$ cat config.mk
export PLATFORM = asap7
export DESIGN_NAME = pisca_scheduler
export DESIGN_NICKNAME = d
export VERILOG_FILES = /design/src/rtl/pisca_pkg.sv /design/src/rtl/pisca_rr_arbiter.sv /design/src/rtl/pisca_scheduler.sv
export SDC_FILE = /design/constraint.sdc
export NUM_CORES = 1
export LEC_CHECK = 0
export ABC_AREA = 1
export CORE_MARGIN = 1
export CORE_UTILIZATION = 50
export CORNER = WC
export CTS_BUF_LIST = BUFx16f_ASAP7_75t_R
export CTS_CLUSTER_SIZE = 12
export DETAILED_ROUTE_END_ITERATION = 10
export DONT_BUFFER_PORTS = 1
export PLACE_DENSITY = 0.7
export SLEW_MARGIN = 20
export SYNTH_ARGS = -nofsm -noshare
export SYNTH_HDL_FRONTEND = slang
export SYNTH_SLANG_ARGS = --single-unit
$ cat constraint.sdc
# times in ps, capacitances in fF
create_clock -name clk -period 620 [get_ports clk]
set_clock_uncertainty 10 [all_clocks]
set_input_delay 124 -clock clk [delete_from_list [all_inputs] [get_ports clk]]
set_output_delay 124 -clock clk [all_outputs]
set_load 1 [all_outputs]
$ cat src/rtl/pisca_pkg.sv
// rtl/pisca_pkg.sv - shared types, defaults and helpers for the pisca scheduler
//
// Purpose : state encoding of the burst sequencer, default field widths and
//           the zero-length normalisation helper used when latching a burst.
// Contents: pisca_state_t  IDLE / ON / OFF / DONE
//           DEF_CNT_W      default phase-length width
//           DEF_REP_W      default repetition-count width
//           eff_len(x)     x when non-zero, otherwise 1

package pisca_pkg;

  typedef enum logic [1:0] {
    IDLE = 2'd0,
    ON   = 2'd1,
    OFF  = 2'd2,
    DONE = 2'd3
  } pisca_state_t;

  localparam int DEF_CNT_W = 8;
  localparam int DEF_REP_W = 4;

  // Wide enough for any phase-length field; callers cast down to CNT_W.
  localparam int LEN_MAX_W = 32;

  // A zero phase length still occupies one cycle so every phase is visible.
  function automatic logic [LEN_MAX_W-1:0] eff_len(input logic [LEN_MAX_W-1:0] x);
    return (x != '0) ? x : LEN_MAX_W'(1);
  endfunction

endpackage

$ cat src/rtl/pisca_rr_arbiter.sv
// rtl/pisca_rr_arbiter.sv - combinational round-robin search over request bits
//
// Purpose : pick the first set request bit at or above ptr, wrapping from
//           N_REQ-1 back to 0. No state; the pointer lives in the scheduler.
// Ports   : req     in   N_REQ  request levels
//           ptr     in   PTR_W  index where the search starts
//           winner  out  N_REQ  one-hot winner, zero when nothing requests
//           valid   out  1      at least one request is set

module pisca_rr_arbiter
  import pisca_pkg::*;
#(
  parameter int N_REQ = 4,
  parameter int PTR_W = 2
) (
  input  logic [N_REQ-1:0] req,
  input  logic [PTR_W-1:0] ptr,
  output logic [N_REQ-1:0] winner,
  output logic             valid
);

  // Walk N_REQ positions starting at ptr; the first hit wins and later hits
  // are masked by valid.
  always_comb begin
    int j;
    winner = '0;
    valid  = 1'b0;
    j      = 0;
    for (int k = 0; k < N_REQ; k++) begin
      j = int'(ptr) + k;
      if (j >= N_REQ) begin
        j = j - N_REQ;
      end
      if (!valid && req[j]) begin
        winner[j] = 1'b1;
        valid     = 1'b1;
      end
    end
  end

endmodule

$ cat src/rtl/pisca_scheduler.sv
// rtl/pisca_scheduler.sv - round-robin sharing of one blinking LED among requesters
//
// Purpose : arbitrate among N_REQ requesters, latch the winner's burst shape
//           (on_len lit cycles, off_len dark cycles, repeated reps times),
//           play it on pisca, then pulse done for the winner and rotate.
// Ports   : clk      in   1            rising-edge clock
//           rst      in   1            synchronous active-high reset
//           req      in   N_REQ        request levels, held until done or abandon
//           on_len   in   N_REQ*CNT_W  lit-phase length per requester (slice i)
//           off_len  in   N_REQ*CNT_W  dark-phase length per requester (slice i)
//           reps     in   N_REQ*REP_W  repetition count per requester (slice i)
//           grant    out  N_REQ        one-hot owner, zero when idle
//           done     out  N_REQ        one-cycle one-hot completion pulse
//           pisca    out  1            shared LED drive
//           busy     out  1            high whenever the sequencer is not idle

module pisca_scheduler
  import pisca_pkg::*;
#(
  parameter int N_REQ = 4,
  parameter int CNT_W = DEF_CNT_W,
  parameter int REP_W = DEF_REP_W
) (
  input  logic                   clk,
  input  logic                   rst,
  input  logic [N_REQ-1:0]       req,
  input  logic [N_REQ*CNT_W-1:0] on_len,
  input  logic [N_REQ*CNT_W-1:0] off_len,
  input  logic [N_REQ*REP_W-1:0] reps,
  output logic [N_REQ-1:0]       grant,
  output logic [N_REQ-1:0]       done,
  output logic                   pisca,
  output logic                   busy
);

  localparam int PTR_W = (N_REQ > 1) ? $clog2(N_REQ) : 1;

  pisca_state_t     state_q;
  logic [PTR_W-1:0] ptr_q;
  logic [PTR_W-1:0] owner_q;
  logic [CNT_W-1:0] on_q;
  logic [CNT_W-1:0] off_q;
  logic [CNT_W-1:0] cnt_q;
  logic [REP_W-1:0] rep_q;

  logic [N_REQ-1:0] win_oh;
  logic             win_valid;
  logic [PTR_W-1:0] win_idx;
  logic [CNT_W-1:0] on_sel;
  logic [CNT_W-1:0] off_sel;
  logic [REP_W-1:0] reps_sel;
  logic [CNT_W-1:0] eff_on_sel;
  logic [CNT_W-1:0] eff_off_sel;
  logic [PTR_W-1:0] next_ptr;
  logic             owner_req;

  pisca_rr_arbiter #(
    .N_REQ (N_REQ),
    .PTR_W (PTR_W)
  ) u_arb (
    .req    (req),
    .ptr    (ptr_q),
    .winner (win_oh),
    .valid  (win_valid)
  );

  // Slice the flattened buses with the one-hot winner; only meaningful in IDLE.
  always_comb begin
    win_idx  = '0;
    on_sel   = '0;
    off_sel  = '0;
    reps_sel = '0;
    for (int i = 0; i < N_REQ; i++) begin
      if (win_oh[i]) begin
        win_idx  = PTR_W'(i);
        on_sel   = on_len[i*CNT_W +: CNT_W];
        off_sel  = off_len[i*CNT_W +: CNT_W];
        reps_sel = reps[i*REP_W +: REP_W];
      end
    end
  end

  assign eff_on_sel  = CNT_W'(eff_len(LEN_MAX_W'(on_sel)));
  assign eff_off_sel = CNT_W'(eff_len(LEN_MAX_W'(off_sel)));

  // Pointer advances past the owner whether the burst finished or was dropped.
  assign next_ptr  = (owner_q == PTR_W'(N_REQ - 1)) ? '0 : owner_q + PTR_W'(1);
  assign owner_req = req[owner_q];

  always_ff @(posedge clk) begin
    if (rst) begin
      state_q <= IDLE;
      ptr_q   <= '0;
      owner_q <= '0;
      on_q    <= '0;
      off_q   <= '0;
      cnt_q   <= '0;
      rep_q   <= '0;
      grant   <= '0;
      done    <= '0;
      pisca   <= 1'b0;
      busy    <= 1'b0;
    end else begin
      done <= '0;
      case (state_q)
        IDLE: begin
          if (win_valid) begin
            grant   <= win_oh;
            owner_q <= win_idx;
            on_q    <= eff_on_sel;
            off_q   <= eff_off_sel;
            busy    <= 1'b1;
            if (reps_sel == '0) begin
              // Empty burst: skip straight to completion, LED never lights.
              state_q <= DONE;
              pisca   <= 1'b0;
              rep_q   <= '0;
            end else begin
              state_q <= ON;
              pisca   <= 1'b1;
              cnt_q   <= eff_on_sel - CNT_W'(1);
              rep_q   <= reps_sel;
            end
          end else begin
            grant <= '0;
            pisca <= 1'b0;
            busy  <= 1'b0;
          end
        end

        ON: begin
          if (!owner_req) begin
            state_q <= IDLE;
            grant   <= '0;
            pisca   <= 1'b0;
            busy    <= 1'b0;
            ptr_q   <= next_ptr;
          end else if (cnt_q == '0) begin
            state_q <= OFF;
            pisca   <= 1'b0;
            cnt_q   <= off_q - CNT_W'(1);
          end else begin
            cnt_q <= cnt_q - CNT_W'(1);
          end
        end

        OFF: begin
          if (!owner_req) begin
            state_q <= IDLE;
            grant   <= '0;
            pisca   <= 1'b0;
            busy    <= 1'b0;
            ptr_q   <= next_ptr;
          end else if (cnt_q == '0) begin
            if (rep_q == REP_W'(1)) begin
              state_q <= DONE;
            end else begin
              rep_q   <= rep_q - REP_W'(1);
              state_q <= ON;
              pisca   <= 1'b1;
              cnt_q   <= on_q - CNT_W'(1);
            end
          end else begin
            cnt_q <= cnt_q - CNT_W'(1);
          end
        end

        DONE: begin
          // grant is still the owner here, so it doubles as the done vector.
          done    <= grant;
          grant   <= '0;
          pisca   <= 1'b0;
          busy    <= 1'b0;
          ptr_q   <= next_ptr;
          state_q <= IDLE;
        end

        default: begin
          state_q <= IDLE;
          grant   <= '0;
          pisca   <= 1'b0;
          busy    <= 1'b0;
        end
      endcase
    end
  end

endmodule

## Yosys cells after proc, flatten, opt, wreduce, memory -nomap -nowiden

Index checks and enable logic that the tools add are counted.

| storage, ports and cells | value |
|---|---|
| flip-flop bits (word level) | 44 |
| input port bits | 86 |
| output and inout port bits | 10 |
| logic and storage cells | 173 |

| cells by class | value |
|---|---|
| $add $sub $neg | 13 |
| $lt $le $gt $ge | 13 |
| equality and inequality tests | 16 |
| muxes and demuxes | 90 |
| bitwise gates (word level) | 4 |
| reduce and logical (&&, ||, !) cells | 26 |

Operators with widths:

| kind | number |
|---|---|
| 8-bit 2-to-1 mux | 17 |
| 32-bit by 1-bit greater-or-equal comparator with 1-bit output (second input constant) | 4 |
| 32-bit by 4-bit < comparator with 1-bit output (second input constant) | 4 |
| 32-bit 2-to-1 mux | 4 |
| 32-bit by 4-bit greater-or-equal comparator with 1-bit output (second input constant) | 3 |
| 32-bit by 4-bit subtractor with 32-bit output (second input constant) | 3 |
| 4-bit 2-to-1 mux | 15 |
| 8-bit by 1-bit subtractor with 8-bit output (second input constant) | 4 |
| 1-bit 2-to-1 mux | 27 |
| 8-bit one-hot mux with 3 select lines | 1 |
| 2-bit 2-to-1 mux | 11 |
| 8-bit nonzero test | 2 |
| 2-bit != test (second input constant) | 6 |
| 3-bit != test (second input constant) | 4 |
| 4-bit bitwise OR | 3 |
| 4-bit one-hot mux with 3 select lines | 1 |
| 1-bit binary-select mux with 2-bit select | 5 |
| 1-bit demux with 2-bit select | 4 |
| 8-bit zero test | 1 |
| 2-bit one-hot mux with 4 select lines | 1 |
| 4-bit one-hot mux with 2 select lines | 1 |
| 1-bit logical AND | 7 |
| 2-bit by 2-bit adder with 3-bit output (second input constant) | 2 |
| 2-bit == test (second input constant) | 3 |
| other kinds (23) | 29 |

## Depth between registers and ports, before layout

Gate-level depths: netlist (run 1).

| depth | value |
|---|---|
| depth after elaboration | 25 |
| mapped depth | 20 |
| gate-level depth less buffers | 19 |

## Modules after synthesis

A second synthesis (run 1) with hierarchy kept.

| unflattened totals | value |
|---|---|
| cells, all modules | 569 |
| area, all modules | 65.712 µm² |

Modules (own cells, without submodules):

| module | instances | cells an instance | area each (µm²) | sequential area each (µm²) |
|---|---|---|---|---|
| pisca_scheduler | 1 | 509 | 58.903 | 12.830 |
| pisca_rr_arbiter | 1 | 60 | 6.809 | 0.000 |

## Least setup slack after synthesis (run 1)

Ideal clock, no wire load.

| timing | value |
|---|---|
| path kind | reg-to-reg |
| start point | register ptr_q[0] |
| end point | register cnt_q[5] |
| library setup time | 30.0 ps |
| data arrival time | 628.5 ps |
| required time | 580.0 ps |
| slack | -48.4 ps |
| stages on the path, launching flop included | 18 |
| buffers on the path | 3 |
| cells stage by stage | DFFHQNx1 > BUFx12f > NAND2x1 > OAI21x1 > AND2x2 > AO21x1 > BUFx4f > NAND3x2 > NAND2x2 > AOI22x1 > NAND2x2 > NOR2x2 > NAND2x2 > OAI21x1 > NOR2x2 > BUFx6f > AND2x4 > AOI21x1 |

| on the way | value |
|---|---|
| word-level cells in the longest chain between the ends | 25 |

Ends and longest elaborated chain:

| element | line | RTL |
|---|---|---|
| from (decl) | pisca_scheduler.sv:39 | `logic [PTR_W-1:0] ptr_q;` |
| from (signal assigned) | pisca_scheduler.sv:137 | `ptr_q <= next_ptr;` |
| from (signal assigned) | pisca_scheduler.sv:153 | `ptr_q <= next_ptr;` |
| from (signal assigned) | pisca_scheduler.sv:174 | `ptr_q <= next_ptr;` |
| branches (longest 25 deep; another with 32-bit by 4-bit subtractor with 32-bit output) | n/a |  |
| to (signal assigned) | pisca_scheduler.sv:121 | `cnt_q <= eff_on_sel - CNT_W'(1);` |
| to (signal assigned) | pisca_scheduler.sv:141 | `cnt_q <= off_q - CNT_W'(1);` |
| to (signal assigned) | pisca_scheduler.sv:143 | `cnt_q <= cnt_q - CNT_W'(1);` |
| to (decl) | pisca_scheduler.sv:43 | `logic [CNT_W-1:0] cnt_q;` |

Several ways; the timed one is not identified. The select of a mux whose other input is x is not followed.
A chain may end at the register's enable or synchronous reset.

## Final worst setup path (run 1)

| timing | value |
|---|---|
| start point | register ptr_q[0] |
| end point | register cnt_q[1] |

The elaborated chain is that of the path after synthesis.

==> results.md, run 1 <==
- Skew-Pair Late Insertion Delay: 56 ps
- Fmax: 1.49 GHz
- Post-Route WL: 1310 um
- Vias in the first global route: 4,662
- Netlist Area Pre-Place: 63.4 sq um
- DR iter-0 viols: 87
- Count of hold-fix buffers inserted at cts: 0
- Gpl congestion: 0.590
- Worst R2R Setup Slack: -50 ps
- Area contributors post-synth: DFFHQNx1 20%, AOI21x1 11%, OAI21x1 7.5%, NOR2x1 6.3%, INVx1 6.1%
- First-pass GRT wire length: 2150 um
- Final period utilization: 108%
- CTS tree: done
- Setup WS post-layout: -50.0 ps
- Die area: approximately 180 sq um
- DP Worst Slack: -73.4 ps
- Residual DRC: 0
- Setup TNS: -502 ps
- Outcome: complete, but fails checks
- Wire length per cell: 1.81 um
- Dpl hpwl: 1080 um
- DIE WIDTH: 13.3 um
- Avg Cell Area, Syn: around 0.11 sq um
- DR vias/cell: around 6.7
- I/O Pins: 96
- Register area share after synthesis: between 20% and 30%
- Slew Limit Fails: 0
- Area grow syn2layout: 19.0%
- Clk slew on worst S/H paths: 16 ps
- Yosys cell types: 37
- CTS max path bufs: 2
- Most frequent cells in the layout: 86 x INVx1, 59 x AOI21x1, 57 x BUFx2, 44 x NOR2x1, 44 x DFFHQNx1
- H-tree levels: 2
- Die height: roughly 13 um
- Multi-input logic area: around 45 sq um
- Total global-route track usage: 9.17%
- Critical path arrival: 693 ps
- CTS root buffer: BUFx16f
- Setup CP Type: flop to flop
- Drt pass-1 iters: 3
- Final Critical Period: 670 ps
- Area leader, netlist: DFFHQNx1
- Clk sinks: 44
- Top-area cell type share of the netlist area: 20.2%
- Antenna-violating nets left: 0
- RSZ-0062 raised after global routing: yes
- Final setup vio count: 14
- Post-synth top flop: DFFHQNx1
- Tightest Hold Check Type: input port to flop
- Ys Warns: 1
- #FFs+latches synth: 44
- Critical path launch point type: flop
- Post-synthesis instance total: 553
- Slew margin rel.: between 20% and 30%
- Port bufs: 0
- Syn Nets: 639
- Layout cell share with drive strength beyond 1: 35.3%
- Max Cap Viol: 0
- Grt ovf: 0
- Hold Fails Final Rpt: 0
- Vias: 4,834
- Post-synth ARST share: 0%
- Slowest stage cell, crit path: DFFHQNx1
- Final nets: 726
- Row cnt: 41
- Num CTS Buffers: 5
- Critical Path, Cell by Cell: BUFx6f -> BUFx2 -> OAI21x1 -> NOR2x1 -> OAI21x1 -> NOR3x1 -> NOR2x2 -> BUFx2 -> AOI21x1 -> AOI21x1 -> NAND2x2 -> NOR2x2 -> NAND2x2 -> OAI21x1 -> NOR2x2 -> BUFx6f -> AND2x2 -> AOI21x1
- Core Area: 124 sq um
- Largest net degree at the start of global routing: 25
- Reg area: 12.8 sq um
- Crit. End Element: flop
- Fill count: 657
- Failing checks: setup timing
- Critical Path Fanout Max: 6
- Req. time, crit path: 643 ps
- Antenna Cells: 0
- Starting density of the core: 51.0%
- Worst Max-Slew Pin Slew: 248 ps
- Most common cell after layout, fill and taps aside: INVx1
- Max incr delay on CP: just under 90 ps
through the flow:
stage	cell area (sq um)	cells	util, %	hold WS (ps)
5_1_grt	75.4	723	60.6	48.5
3_5_place_dp	69.8	693	56.1	69.5
3_3_place_gp	69.8	693	56.1	68.6
4_1_cts	74.8	722	60.1	46.9
2_1_floorplan	63.5	553	-	67.9
6_report	75.4	723	60.6	48.8
worst paths after layout:
| kind | from | to | cells past startpoint |
|---|---|---|---|
| setup / recovery | ptr_q[0]$_SDFFE_PP0P_ | cnt_q[1]$_SDFFE_PP0P_ | 18 |
| hold / removal | rst | state_q[0]$_SDFFE_PP0P_ | 1 |
| setup reg to reg | ptr_q[0]$_SDFFE_PP0P_ | cnt_q[1]$_SDFFE_PP0P_ | 18 |
| hold reg to reg | grant[2]$_SDFFE_PP0P_ | done[2]$_SDFF_PP0_ | 1 |
cells in the mapped netlist, drive strengths merged (3+ instances only):
library cell,n
INV,97
AOI21,59
NOR2,54
NAND2,51
DFFHQN,44
AO21,42
OAI21,41
AND2,38
BUF,22
AND3,16
AO22,13
AOI22,12
XNOR2,10
XOR2,9
OA21,8
AOI221,6
NOR3,6
AOI211,5
NAND3,5
OA211,5
OR3,3
flip-flops by register name (all words and copies together) (netlist names), 2 cells and up:
signal   cells
state_q      2
cnt_q        8
owner_q      2
rep_q        4
done         4
on_q         8
off_q        8
grant        4
ptr_q        2
timing repair:
action                     CTS  global route
pin swaps                   51            15
resized for setup           33            23
setup buffers               20             2
setup endpoints to repair   20            32
cloned                       1             0
worst max-delay path, delay by kind of cell (launching register included):
kind | cells | cell delay, ps
AOI/OAI and AO/OA | 6 | 167
buffers and inverters | 4 | 150
and+or+nand+nor | 8 | 226
DFF | 1 | 88
per-layer routing:
layer | wire length [um] | GRT usage (%) | vias up
M2 | 493 | 21.3 | 2524
M1 | - | - | 1992
M7 | 0 | 0 | -
M6 | 0 | 0 | 0
M5 | 53 | 2.73 | 0
M4 | 146 | 2.88 | 47
M3 | 616 | 18.0 | 271
final cells by class:
cell class	count	share of cell area, %
clock buffer	5	2.13
clock inverter	3	0.309
multi-input combinational	390	59.3
inverter	97	5.92
tap	82	3.17
sequential	44	17.0
timing repair buffer	102	12.2
logic make-up after synthesis:
group / count (synthesis) / share of synthesized area [%]
buf+inv: 119 / 10.6
simple gates: 175 / 28.2
flops: 44 / 20.2
compound gates: 196 / 36.2
xor+xnor: 19 / 4.81
Power of run 1 is not shown: default switching activity piles up to over one toggle a cycle in this logic, so the estimate is an artifact.
==> run 2: changes to the inputs <==
- PLACE_DENSITY: 0.7 -> 0.68
- clock period: 620 -> 840 ps (I/O delays scaled with it)
==> results.md, run 2 (synthesis results as in run 1) <==
- Slew margin rel.: 48.0% (+25 points)
- Hold Path Depth: 1 (unchanged)
- Final period utilization: 94.7% (-13 points)
- DR vias/cell: 7.02 (+5.0%)
- Hold Crit Endpoint: done[0]$_SDFF_PP0_
- Drt pass-1 iters: 4 (+1)
- Setup TNS: 0 ps (+502 ps)
- Count of hold-fix buffers inserted at cts: 0 (unchanged)
- Die area: 176 sq um (unchanged)
- Final Critical Period: 796 ps (+126 ps)
- Depth of the worst register-to-register path: 14 (-4)
- Wire length on M3: 603 um (-2.1%)
- Core Area: 124 sq um (unchanged)
- Tightest Hold Check Type: flop to flop
- Final cell utilization of the core: 53.4% (-7.2 points)
- Fmax: 1.26 GHz (-16%)
- Largest net degree at the start of global routing: 25 (unchanged)
- Worst Max-Slew Pin Slew: 166 ps (-81.1 ps)
- Clk slew on worst S/H paths: 18 ps (about the same)
- Antenna-violating nets left: 0 (unchanged)
- Post-Route WL: 1270 um (-2.7%)
- Die height: 13.3 um (unchanged)
- Critical Path Fanout Max: 15 (+9)
- I/O Pins: 96 (unchanged)
- Setup CP Type: flop to flop
- Antenna Cells: 0 (unchanged)
- Wire length per cell: 2.01 um (+11%)
- Fin Hold WS: 68.2 ps (+19.4 ps)
- RSZ-0062 raised after global routing: no
- Worst R2R Setup Slack: 44 ps (+94 ps)
- First-pass GRT wire length: 2090 um (-2.8%)
- Final nets: 638 (-12%)
- Critical path launch point type: flop
- Most frequent cells in the layout: 88 x INVx1, 59 x AOI21x1, 46 x NOR2x1, 43 x DFFHQNx1
- Hold Crit Start: grant[0]$_SDFFE_PP0P_
- Residual DRC: 0 (unchanged)
- Grt ovf: 0 (unchanged)
- Final setup vio count: 0 (-14)
- Largest regs: cnt_q (8), off_q (8), on_q (8)
- Dpl hpwl: 1070 um (-0.90%)
- DR iter-0 viols: 82 (-5.7%)
- M2 WL: 477 um (-3.2%)
- Max Cap Viol: 0 (unchanged)
- Outcome: complete, no violations
- Layout cell share with drive strength beyond 1: 22.6% (-13 points)
- Reg-to-reg startpoint: ptr_q[0]$_SDFFE_PP0P_
- DP Worst Slack: 25.4 ps (+98.8 ps)
- H-tree levels: 2 (unchanged)
- CTS root buffer: BUFx16f
- DIE WIDTH: 13.3 um (unchanged)
- M4 routed WL: 129 um (-12%)
- Hold Fails Final Rpt: 0 (unchanged)
- Total global-route track usage: 8.99% (-0.18 points)
- CTS max path bufs: 2 (unchanged)
- Port bufs: 0 (unchanged)
- RR Endpoint: cnt_q[7]$_SDFFE_PP0P_
- Starting density of the core: 51.0% (unchanged)
- Area grow syn2layout: 4.78%
- CTS tree: done
- Most common cell after layout, fill and taps aside: INVx1
- Row cnt: 41 (unchanged)
- Crit. End Element: flop
- Vias: 4,458 (-7.8%)
- Skew-Pair Late Insertion Delay: 57 ps (about the same)
- Slew Limit Fails: 0 (unchanged)
- Num CTS Buffers: 5 (unchanged)
- Gpl congestion: 0.593 (+0.51%)
- Vias in the first global route: 4,421 (-5.2%)
- Setup WS post-layout: 44.3 ps (+94.3 ps)
- Clk sinks: 44 (unchanged)
- Req. time, crit path: 866 ps (+224 ps)
- Critical path arrival: 822 ps (+129 ps)
- Highest routed layer: M5
-- run 2: through the flow --
stage                     instances  cell area [sq um]
after global routing            635               66.4
after floorplan                 553               63.4
final                           635               66.4
after detailed placement        623               64.2
after CTS                       631               66.0
after global placement          623               64.2
-- run 2: layout make-up --
type | count | area, sq um
flip-flops and latches | 44 | 12.8
multi-input cells | 390 | 43.9
clock inverters | 3 | 0.219
clock buffers | 5 | 1.60
well taps | 82 | 2.39
fillers | 671 | 57.9
inverters | 97 | 4.42
repair buffers | 14 | 1.09
-- run 2: critical path, stage by stage, from the launching register on --
cell and delay, ps:
DFFHQNx2 129, BUFx2 61, OAI21x1 41, AND2x2 41, AO21x1 87, NAND3x2 57
NAND2x2 65, AOI22x1 30, NAND2x1 38, NOR2x2 29, NAND2x2 26, OAI21x1 29
NOR2x2 63, OAI21x1 38, AOI21x1 22
-- run 2: per-layer routing --
metal	GRT usage, %	up-vias
M2	19.6	2349
M5	3.31	0
M7	0	-
M6	0	0
M4	3.19	57
M1	-	1817
M3	17.9	235
-- run 2: what timing repair did --
action                     CTS  global route
setup buffers                0             2
resized for setup            0             1
setup endpoints to repair    0             6
-- run 2: how the worst max path moves through the flow --
stage / startpoint / endpoint / slack [ps] / cells past startpoint
2_1_floorplan: req[1] / cnt_q[5]$_SDFFE_PP0P_ / 135 / 16
3_3_place_gp: ptr_q[0]$_SDFFE_PP0P_ / cnt_q[1]$_SDFFE_PP0P_ / 38 / 15
3_5_place_dp: ptr_q[0]$_SDFFE_PP0P_ / cnt_q[4]$_SDFFE_PP0P_ / 25 / 15
4_1_cts: ptr_q[0]$_SDFFE_PP0P_ / cnt_q[1]$_SDFFE_PP0P_ / 24 / 15
5_1_grt: ptr_q[0]$_SDFFE_PP0P_ / cnt_q[3]$_SDFFE_PP0P_ / 9 / 14
6_report: ptr_q[0]$_SDFFE_PP0P_ / cnt_q[7]$_SDFFE_PP0P_ / 44 / 14
Power of run 2 is left out for the same reason.
